<file path="src/rtl/alu_mul_seq_pkg.sv">
// Shared definitions for the ALU and the sequential multiplier.
//   alu_op_t    : 4-bit ALU operation encodings (the only source of op codes)
//   mul_state_t : multiplier controller states
package alu_mul_seq_pkg;

  typedef enum logic [3:0] {
    ALU_ADD = 4'd0,
    ALU_SUB = 4'd1,
    ALU_AND = 4'd2,
    ALU_OR  = 4'd3,
    ALU_XOR = 4'd4,
    ALU_LSH = 4'd5,
    ALU_RSH = 4'd6
  } alu_op_t;

  typedef enum logic [2:0] {
    IDLE  = 3'd0,
    ADD_S = 3'd1,
    LSH_S = 3'd2,
    RSH_S = 3'd3,
    DONE  = 3'd4
  } mul_state_t;

endpackage

</file>
<file path="src/rtl/alu_mul_seq.sv">
// Shift-and-add multiplier controller that borrows an external ALU.
// Each iteration: optional ADD (acc += M when Q[0]), LSH (M <<= 1),
// RSH (Q >>= 1). It ends as soon as Q becomes zero, so latency depends on
// the multiplier's highest set bit and popcount.
// Ports:
//   Clk, Reset          : clock, synchronous active-high reset
//   Start, MulA, MulB   : request and operands (sampled only in IDLE)
//   Busy, Done, Product : status, one-cycle completion pulse, W-bit result
//   AluA, AluB, AluOp   : drive the external ALU (combinational)
//   AluOut              : ALU result, consumed in the same cycle
// Handshake: a request is taken on a rising edge where Start=1 and Busy=0;
// while Busy=1 Start is ignored and not queued. Done pulses for one cycle
// with Product valid; Product then holds until the next completion.
module alu_mul_seq
  import alu_mul_seq_pkg::*;
#(
  parameter int W = 8
) (
  input  logic         Clk,
  input  logic         Reset,
  input  logic         Start,
  input  logic [W-1:0] MulA,
  input  logic [W-1:0] MulB,
  output logic         Busy,
  output logic         Done,
  output logic [W-1:0] Product,
  output logic [W-1:0] AluA,
  output logic [W-1:0] AluB,
  output logic [3:0]   AluOp,
  input  logic [W-1:0] AluOut
);

  mul_state_t   state, state_next;
  logic [W-1:0] acc, m, q, product_q;

  // State register
  always_ff @(posedge Clk) begin
    if (Reset) state <= IDLE;
    else       state <= state_next;
  end

  // Next-state logic
  always_comb begin
    state_next = state;
    case (state)
      IDLE: begin
        if (Start) begin
          if (MulB == '0)  state_next = DONE;
          else if (MulB[0]) state_next = ADD_S;
          else              state_next = LSH_S;
        end
      end
      ADD_S: state_next = LSH_S;
      LSH_S: state_next = RSH_S;
      // AluOut is the shifted multiplier: empty means nothing left to add.
      RSH_S: begin
        if (AluOut == '0)   state_next = DONE;
        else if (AluOut[0]) state_next = ADD_S;
        else                state_next = LSH_S;
      end
      DONE:    state_next = IDLE;
      default: state_next = IDLE;
    endcase
  end

  // Output logic
  always_comb begin
    Busy  = 1'b1;
    Done  = 1'b0;
    AluOp = ALU_ADD;
    AluA  = '0;
    AluB  = '0;
    case (state)
      IDLE:  Busy = 1'b0;
      ADD_S: begin
        AluOp = ALU_ADD;
        AluA  = acc;
        AluB  = m;
      end
      LSH_S: begin
        AluOp = ALU_LSH;
        AluA  = m;
      end
      RSH_S: begin
        AluOp = ALU_RSH;
        AluA  = q;
      end
      DONE:    Done = 1'b1;
      default: Busy = 1'b0;
    endcase
  end

  // Datapath registers
  always_ff @(posedge Clk) begin
    if (Reset) begin
      acc       <= '0;
      m         <= '0;
      q         <= '0;
      product_q <= '0;
    end else begin
      case (state)
        IDLE: begin
          if (Start) begin
            acc <= '0;
            m   <= MulA;
            q   <= MulB;
          end
        end
        ADD_S:   acc       <= AluOut;
        LSH_S:   m         <= AluOut;
        RSH_S:   q         <= AluOut;
        DONE:    product_q <= acc;
        default: ;
      endcase
    end
  end

  // Result is visible during DONE straight from acc, registered afterwards.
  assign Product = (state == DONE) ? acc : product_q;

endmodule

</file>
<file path="config.mk">
export PLATFORM = ihp-sg13g2
export DESIGN_NAME = alu_mul_seq
export DESIGN_NICKNAME = d
export VERILOG_FILES = /design/src/rtl/alu_mul_seq_pkg.sv /design/src/rtl/alu_mul_seq.sv
export SDC_FILE = /design/constraint.sdc
export NUM_CORES = 1
export LEC_CHECK = 0
export ABC_AREA = 1
export BUFFER_PORTS_ARGS = -buffer_cell sg13g2_buf_2
export CAP_MARGIN = 15
export CORE_UTILIZATION = 45
export CTS_BUF_LIST = sg13g2_buf_4 sg13g2_buf_8
export DETAILED_ROUTE_END_ITERATION = 10
export GPL_ROUTABILITY_DRIVEN = 1
export PLACE_DENSITY_LB_ADDON = 0.05
export SYNTH_ARGS = -nofsm -noshare
export SYNTH_HDL_FRONTEND = slang
export SYNTH_SLANG_ARGS = --single-unit
</file>
<file path="constraint.sdc">
create_clock -name Clk -period 1.7 [get_ports Clk]
set_input_delay 0.17 -clock Clk [delete_from_list [all_inputs] [get_ports Clk]]
set_output_delay 0.17 -clock Clk [all_outputs]
set_load 0.005 [all_outputs]
</file>
==> metrics.yaml, run 1 <==
min_path_cells: 2
power.density_nw_per_um2: 411.9
slew_headroom: 0.9039
path_delay_family: "simple AND/OR/NAND/NOR gates"
ir_drop_v: 0.01191
multi_input_area_um2: 1631
worst_pin_slew_ns: 0.2409
path_depth: 5
crit_fanout: 8
setup.worst_path.class: "register to output port"
worstPathRequired_ns: 1.53
firstDrtPassIters: 4
yosysWarnings: 1
max_freq_mhz: 719.2
grt_setup_unrepaired: "false"
crit_path_top_delay_cell: "dfrbpq_1"
io_buffers: 55
cts_made_buffers: 9
syn_area_um2: 3692
grt_max_degree: 9
initial_core_util: 0.4706
yosysTopAreaCellShare: 0.4644
dp.cells: 366
numClockSinks: 35
p_leak_nw: 218.1
endpoint_kind: "output port"
io_pins: 57
path_cells: "nor3_2 > buf_1 > nand2_1 > nand3_1 > buf_2"
area_delta_synth_final_pct: 23.69
maxCapViolations: 0
grt_pass1_vias: 2007
finalClockSkew_ns: 0.002733
setup_tns_ns: 0
setup_violations: 0
gr-total-overflow: 0
drive_gt1_frac: 0.2105
finalMaxSlewViolations: 0
synth_top_area_cell: "dfrbpq_1"
hold_ws_ns: 0.07989
clk_pin_slew_ns: 0.04
startpoint_type: "register"
ys_seq_area_frac: 0.4644
mostFrequentLayoutCell: "buf_2"
instances_no_fill: 380
hold_violations: 0
tap_cells: 0
outcome: "finished clean"
gr-usage-all-layers: 0.07510
drt_iter0_drc: 90
synth.distinct_cells: 23
grt_pass1_wl_um: 12820
synth_cells: 271
hpwlAfterDp_um: 6554
n_fill_cell: 483
synth_area_leaders: "dfrbpq_1 46%, nor2_1 10%, nand2_1 8.5%"
clkLatencyLatePin_ns: 0.23
drc: 0
cts_setup_buffers: 0
die_h_um: 125.6
drv_fanout: 0
vias_per_cell: 5.179
die_w_um: 125.6
wirelength_um: 8144
ctsLongestPathBuffers: 2
final_cell_mix: "56 x buf_2, 52 x nor2_1, 43 x nand2_1, 35 x dfrbpq_1, 35 x tiehi"
postCtsHoldBufs: 0
cts-root-buf: "buf_4"
syn_avg_cell_area_um2: 13.62
ys_ff_latch: 35
timing.critical_path.slowest_cell_delay_ns: 0.27
nets: 404
period_share: 0.8179
hold_path_class: "input port to register"
num_vias: 1968
regArea_um2: 1715
num_rows: 23
crit_buf_inv: 2
worst-r2r-cell-count: 7
h-tree-depth: 3
place_congestion: 0.4973
dieArea_um2: 15770
finalPower_mw: 1.881
drt.antenna.violating_nets: 0
wire_per_inst_um: 21.43
arrival_ns: 1.22
min_period_ns: 1.390
diodes: 0
antenna_found_initial: 0
cts_tree: "built"
post_cts_resized: 0
core_um2: 7845
## power breakdown
part           switching (mW)  internal (mW)
registers              0.0337           1.19
clock network           0.201          0.202
logic                   0.152         0.0999
total                   0.387           1.49
## through the flow
step	setup WS, ns	utilization	area, um^2
final	0.3095	0.5821	4567
after global routing	0.2253	0.5821	4567
after CTS	0.3273	0.5821	4567
after detailed placement	0.5760	0.5620	4409
after global placement	0.5656	0.5620	4409
after floorplan	0.7977	-	3939
## worst paths after layout
check                               from            to  slack (ns)
worst max-delay path            state[1]       AluA[1]        0.31
worst min-delay path               Reset  product_q[3]        0.08
worst max register to register  state[2]          m[4]        0.55
worst min register to register    acc[3]        acc[3]        0.33
## synthesized netlist by cell type
cell type	number
nor3_2	2
inv_4	2
buf_8	3
buf_1	3
nor2b_1	10
nor2_2	2
a22oi_1	8
a21oi_1	19
nor3_1	1
nand3b_1	1
nand2b_1	8
nand2_2	4
dfrbpq_1	35
tiehi	1
buf_4	3
o21ai_1	33
inv_1	22
nand3_1	11
nand2_1	43
buf_2	2
inv_2	5
tielo	1
nor2_1	52
## final cells by class
class	instances	share of cell area
inverter	29	0.03894
clock buffer	9	0.02861
timing repair buffer	72	0.1367
tie	36	0.05721
sequential	35	0.3754
clock inverter	5	0.005959
multi-input combinational	194	0.3572
## layer usage
layer   share of wire  vias up  global-route usage  wire length [um]
Metal5              0        -                   0                 0
Metal4          0.013        0                   0               102
Metal3           0.47       24              0.1241              3864
Metal2           0.51      867              0.1832              4177
Metal1              -     1077                   -                 -
## registers in the layout, summed over array words and instances (netlist names)
name,flops
m,8
q,8
product_q,8
state,3
acc,8
## worst register-to-register path: stages (launching register included)
cell	delay (ns)
dfrbpq_1	0.23
nor2_2	0.14
nand2_2	0.14
buf_1	0.15
buf_1	0.15
nor2_1	0.09
a21oi_1	0.05
a21oi_1	0.08
## cells by family (layout without fill, tap and decap cells)
family                 after synthesis  in the layout  synth area share
other                                2             36          0.003932
AND/OR/NAND/NOR                    134            134            0.2904
flip-flops                          35             35            0.4644
AO/OA/AOI/OAI                       60             60            0.1513
buffers and inverters               40            115           0.08993
(Power assumes the default switching activity.)
==> run 2, diff against run 1 <==
==> constraint.sdc (replaced) <==
create_clock -name Clk -period 1.3 [get_ports Clk]
set_input_delay 0.13 -clock Clk [delete_from_list [all_inputs] [get_ports Clk]]
set_output_delay 0.13 -clock Clk [all_outputs]
set_load 0.005 [all_outputs]
==> metrics.yaml, run 2 (synthesis results as in run 1) <==
outcome: "finished clean"
finalClockSkew_ns: 0.008674  # +0.005941 ns
gr-usage-all-layers: 0.07627  # +0.001171
grtUsagemetal3: 0.1202  # -0.003857
grt_pass1_wl_um: 12930  # +0.90%
startpoint_type: "register"
cts_made_buffers: 9  # unchanged
combPwrFrac: 0.142  # +0.008
wl_metal3_um: 3822  # -1.1%
h-tree-depth: 3  # unchanged
pwr-share-seq: 0.645  # -0.006
drive_gt1_frac: 0.2234  # +0.01282
max_freq_mhz: 826.5
switching_share: 0.2058  # +0.0002505
cts_tree: "built"
clkPwrFrac: 0.212  # -0.002
nets: 418  # +3.5%
slew_headroom: 0.9154  # +0.01150
crit_fanout: 6  # -2
internal-power_mw: 1.971  # +32%
numClockSinks: 35  # unchanged
arrival_ns: 1.08  # -0.14 ns
finalMaxSlewViolations: 0  # unchanged
ctsLongestPathBuffers: 2  # unchanged
power_switching_mw: 0.5107  # +32%
clkLatencyLatePin_ns: 0.23  # about the same
wirelength_um: 8441  # +3.6%
io_buffers: 55  # unchanged
setup.worst_path.class: "register to output port"
tap_cells: 0  # unchanged
drc: 0  # unchanged
worst_pin_slew_ns: 0.2121  # -0.02885 ns
wire_per_inst_um: 21.42  # about the same
io_pins: 57  # unchanged
clk_pin_slew_ns: 0.05  # about the same
maxCapViolations: 0  # unchanged
n_fill_cell: 477  # -1.2%
initial_core_util: 0.4706  # unchanged
grt_max_degree: 9  # unchanged
p_leak_nw: 212.0  # -2.8%
hpwlAfterDp_um: 6799  # +3.7%
hold_violations: 0  # unchanged
drt_iter0_drc: 118  # +31%
pre_cts_ws_ns: 0.2171  # -0.3589 ns
final_cell_mix: "59 x buf_2, 51 x nor2_1, 43 x nand2_1, 35 x tiehi, 33 x o21ai_1"
num_rows: 23  # unchanged
num_vias: 2003  # +1.8%
routed-wl-metal4_um: 224  # +120%
gr-total-overflow: 0  # unchanged
diodes: 0  # unchanged
firstDrtPassIters: 4  # unchanged
vias_per_cell: 5.084  # -1.8%
dieArea_um2: 15770  # unchanged
area_delta_synth_final_pct: 27.27
core_um2: 7845  # unchanged
hold_path_class: "input port to register"
power.density_nw_per_um2: 528.1  # +28%
drv_fanout: 0  # unchanged
die_h_um: 125.6  # unchanged
utilization: 0.5990  # +0.01688
setup_violations: 0  # unchanged
period_share: 0.9307
ir_drop_v: 0.004281  # -64%
worstPathRequired_ns: 1.17  # -0.36 ns
drt.antenna.violating_nets: 0  # unchanged
die_w_um: 125.6  # unchanged
setup_ws_ns: 0.09007  # -0.2194 ns
endpoint_kind: "output port"
metal2_length_um: 4394  # +5.2%
metal2_usage: 0.1926  # +0.009357
grt.busiest_layer: "Metal2"
metal4_usage: 0.001207  # +0.001207
cts-root-buf: "buf_4"
min_period_ns: 1.210
grt_pass1_vias: 2046  # +1.9%
mostFrequentLayoutCell: "buf_2"
antenna_found_initial: 0  # unchanged
place_congestion: 0.4981  # +0.16%
==> run 2: cell count changes in the layout (fill, tap and decap cells not counted), sizes merged <==
cell and change:
buf +14
==> run 2: area by class of cell <==
type / instances / area, um^2 / share of cell area
flip-flops and latches: 35 / 1720 / 0.3660
clock buffers: 9 / 130.6 / 0.02780
inverters: 29 / 177.8 / 0.03784
clock inverters: 5 / 27.22 / 0.005792
multi-input cells: 194 / 1635 / 0.3479
repair buffers: 86 / 747.5 / 0.1591
tie cells: 36 / 261.3 / 0.05560
==> run 2: worst paths after layout <==
check	startpoint	end	depth (start not counted)	slack, ns
min	Reset	product_q[5]	2	0.06
max reg2reg	state[2]	m[4]	7	0.25
min reg2reg	acc[3]	acc[3]	2	0.34
max	state[2]	AluA[5]	7	0.09
==> run 2: repair_timing <==
action / 4_1_cts / 5_1_grt
pin swaps: 1 / 4
endpoints found under the hold margin: 0 / 0
setup buffers: 3 / 11
setup endpoints to repair: 6 / 16
cloned: 0 / 0
resized for setup: 1 / 9
hold buffers: 0 / 0
==> run 2: per-stage QoR <==
step	cell area, um^2	cells	power [mW]	TNS, ns	hold slack [ns]
2_1_floorplan	3939	305	1.828	0	0.2507
3_3_place_gp	4409	366	1.942	0	0.2915
3_5_place_dp	4409	366	1.945	0	0.2881
4_1_cts	4590	383	2.483	0	0.04240
5_1_grt	4699	394	2.607	-0.02654	0.03338
6_report	4699	394	2.482	0	0.05764
==> run 2: metal layers <==
layer   vias up  part of all wire
Metal1     1107                 -
Metal2      857              0.52
Metal3       39              0.45
Metal4        0             0.027
Metal5        -                 0
==> run 2: power by group through the flow <==
| stage | clock [mW] | combinational, mW | sequential (mW) |
|---|---|---|---|
| 3_5_place_dp | 0 | 0.328 | 1.62 |
| 5_1_grt | 0.602 | 0.397 | 1.61 |
| 3_3_place_gp | 0 | 0.326 | 1.62 |
| 6_report | 0.527 | 0.353 | 1.60 |
| 2_1_floorplan | 0 | 0.229 | 1.60 |
| 4_1_cts | 0.550 | 0.334 | 1.60 |
==> run 2: critical path, cell delays in order (launching register included) <==
cell and delay [ns]:
dfrbpq_2 0.22, nor2_2 0.13, nand2_2 0.11, inv_4 0.05, buf_1 0.12, nand2_1 0.07
nand3_1 0.07, buf_2 0.09
==> run 3, diff against run 2 <==
--- a/config.mk
+++ b/config.mk
@@ -5,7 +5,6 @@
 export SDC_FILE = /design/constraint.sdc
 export NUM_CORES = 1
 export LEC_CHECK = 0
-export ABC_AREA = 1
 export BUFFER_PORTS_ARGS = -buffer_cell sg13g2_buf_2
 export CAP_MARGIN = 15
 export CORE_UTILIZATION = 45
==> metrics.yaml, run 3 <==
vias_per_cell: 5.493  # +8.0%
wirelength_um: 8524  # +0.98%
yosysWarnings: 1  # unchanged
p_leak_nw: 238.9  # +13%
worst_pin_slew_ns: 0.4475  # +0.2354 ns
clkLatencyLatePin_ns: 0.23  # about the same
grt_max_degree: 9  # unchanged
core_um2: 8404  # +7.1%
min_period_ns: 1.198  # -0.01144 ns
finalClockSkew_ns: 0.005684  # -0.002991 ns
diodes: 0  # unchanged
routed-wl-metal4_um: 228  # +1.8%
io_buffers: 55  # unchanged
area_delta_synth_final_pct: 24.52
cts_made_buffers: 9  # unchanged
maxCapViolations: 0  # unchanged
yosysTopAreaCellShare: 0.4406  # -0.02378
place_congestion: 0.4928  # -1.1%
die_w_um: 128  # +1.9%
initial_core_util: 0.4631  # -0.007546
drc: 0  # unchanged
crit_fanout: 8  # +2
dieArea_um2: 16380  # +3.9%
worst-r2r-cell-count: 6  # -1
synth_commonest_cells: "35 x dfrbpq_1, 28 x nor2_1, 24 x mux2_1"
yosysMostFrequentCell: "dfrbpq_1"
dr.max_layer_used: "Metal4"
synth.distinct_cells: 30  # +30%
hold_path_class: "input port to register"
period_share: 0.9219  # -0.008798
firstDrtPassIters: 4  # unchanged
synth_cells: 243  # -10%
ys.flop_type: "dfrbpq_1"
grt_pass1_wl_um: 12860  # -0.56%
finalInstanceArea_um2: 4846  # +3.1%
drive_gt1_frac: 0.2366  # +0.01327
numClockSinks: 35  # unchanged
arrival_ns: 1.07  # about the same
postCtsHoldBufs: 0  # unchanged
outcome: "finished clean"
finalMaxSlewViolations: 0  # unchanged
setup_tns_ns: 0  # unchanged
drt.antenna.violating_nets: 0  # unchanged
startpoint: "state[1]"
r2r_slack_ns: 0.16  # -0.09 ns
synth_top_area_cell: "dfrbpq_1"
r2r-start: "state[1]"
cts_tree: "built"
ys_ff_latch: 35  # unchanged
cts-root-buf: "buf_4"
tap_cells: 0  # unchanged
setup_violations: 0  # unchanged
mostFrequentLayoutCell: "buf_2"
finalPower_mw: 2.512  # +1.2%
slew_headroom: 0.8215  # -0.09387
syn_avg_cell_area_um2: 16.02  # +18%
power.density_nw_per_um2: 518.4  # -1.8%
num_vias: 1950  # -2.6%
wire_per_inst_um: 24.01  # +12%
ir_drop_v: 0.004959  # +16%
reg2reg_to: "q[0]"
dpl_cell_area_um2: 4616  # +4.7%
gr-usage-all-layers: 0.07338  # -0.002896
setup.worst_path.class: "register to output port"
drt_iter0_drc: 141  # +19%
final_cell_mix: "63 x buf_2, 35 x tiehi, 34 x dfrbpq_1, 27 x nor2_1, 24 x mux2_1"
gr-total-overflow: 0  # unchanged
max_freq_mhz: 834.4  # +0.95%
startpoint_type: "register"
crit_end: "AluA[7]"
nets: 379  # -9.3%
clk_pin_slew_ns: 0.04  # about the same
io_pins: 57  # unchanged
setup_ws_ns: 0.1015  # +0.01144 ns
hpwlAfterDp_um: 6693  # -1.6%
num_rows: 24  # +4.3%
pre_cts_ws_ns: 0.1941  # -0.02299 ns
drv_fanout: 0  # unchanged
h-tree-depth: 3  # unchanged
antenna_found_initial: 0  # unchanged
ys_seq_area_frac: 0.4406  # -0.02378
grt_pass1_vias: 2011  # -1.7%
hold_violations: 0  # unchanged
ctsLongestPathBuffers: 2  # unchanged
wl_metal3_um: 3722  # -2.6%
die_h_um: 128  # +1.9%
worstPathRequired_ns: 1.17  # about the same
metal2_length_um: 4572  # +4.1%
endpoint_kind: "output port"
synth_area_leaders: "dfrbpq_1 44%, mux2_1 11%, nor2_1 5.2%"
syn_area_um2: 3892  # +5.4%
## run 3: report_power, final
part	switching, mW	internal, mW
combinational	0.214	0.183
sequential	0.0394	1.55
clock	0.264	0.265
total	0.517	1.99
## run 3: layout make-up
| type | count | area [um^2] |
|---|---|---|
| fill | 500 | 3558 |
| sequential | 35 | 1716 |
| clock inverter | 5 | 27.22 |
| inverter | 12 | 65.32 |
| multi-input combinational | 173 | 1882 |
| timing repair buffer | 85 | 763.9 |
| clock buffer | 9 | 130.6 |
| tie | 36 | 261.3 |
## run 3: worst min-delay path by stage
stage	start	end	cells past startpoint
4_1_cts	Reset	q[6]	2
2_1_floorplan	AluOut[0]	state[0]	2
3_5_place_dp	q[6]	q[6]	2
5_1_grt	Reset	q[6]	2
6_report	Reset	q[6]	2
3_3_place_gp	q[4]	q[4]	2
## run 3: timing repair
item                       4_1_cts  5_1_grt
gates resized for setup          2        9
setup buffers                    3        0
pin swaps                        1        0
setup endpoints to repair       10       22
## run 3: logic make-up (layout without fill, tap and decap cells)
| group | count (synthesis) | in the layout | synth area share |
|---|---|---|---|
| DFF | 35 | 35 | 0.4406 |
| xor gates and xnor gates | 1 | 1 | 0.003730 |
| muxes | 24 | 24 | 0.1119 |
| AOI/OAI and AO/OA | 49 | 49 | 0.1257 |
| other | 2 | 36 | 0.003730 |
| buffers and inverters | 33 | 111 | 0.07460 |
| and+or+nand+nor | 99 | 99 | 0.2397 |
## run 3: through the flow
step	hold slack, ns	util	instances
final	0.07828	0.5766	355
after floorplan	0.2402	-	277
after global placement	0.2890	0.5492	338
after CTS	0.07080	0.5732	355
after global routing	0.06526	0.5766	355
after detailed placement	0.2963	0.5492	338
## run 3: critical path: stages (launching register included)
cell and delay [ns]:
dfrbpq_1 0.24, buf_8 0.12, nor2b_2 0.13, buf_2 0.11, a22oi_1 0.07, nor2_1 0.07, buf_2 0.09
## run 3: per-layer routing
metal,vias to the layer above,global-route usage
Metal4,0,0.002629
Metal2,859,0.1787
Metal1,1054,-
Metal3,37,0.1191
Metal5,-,0
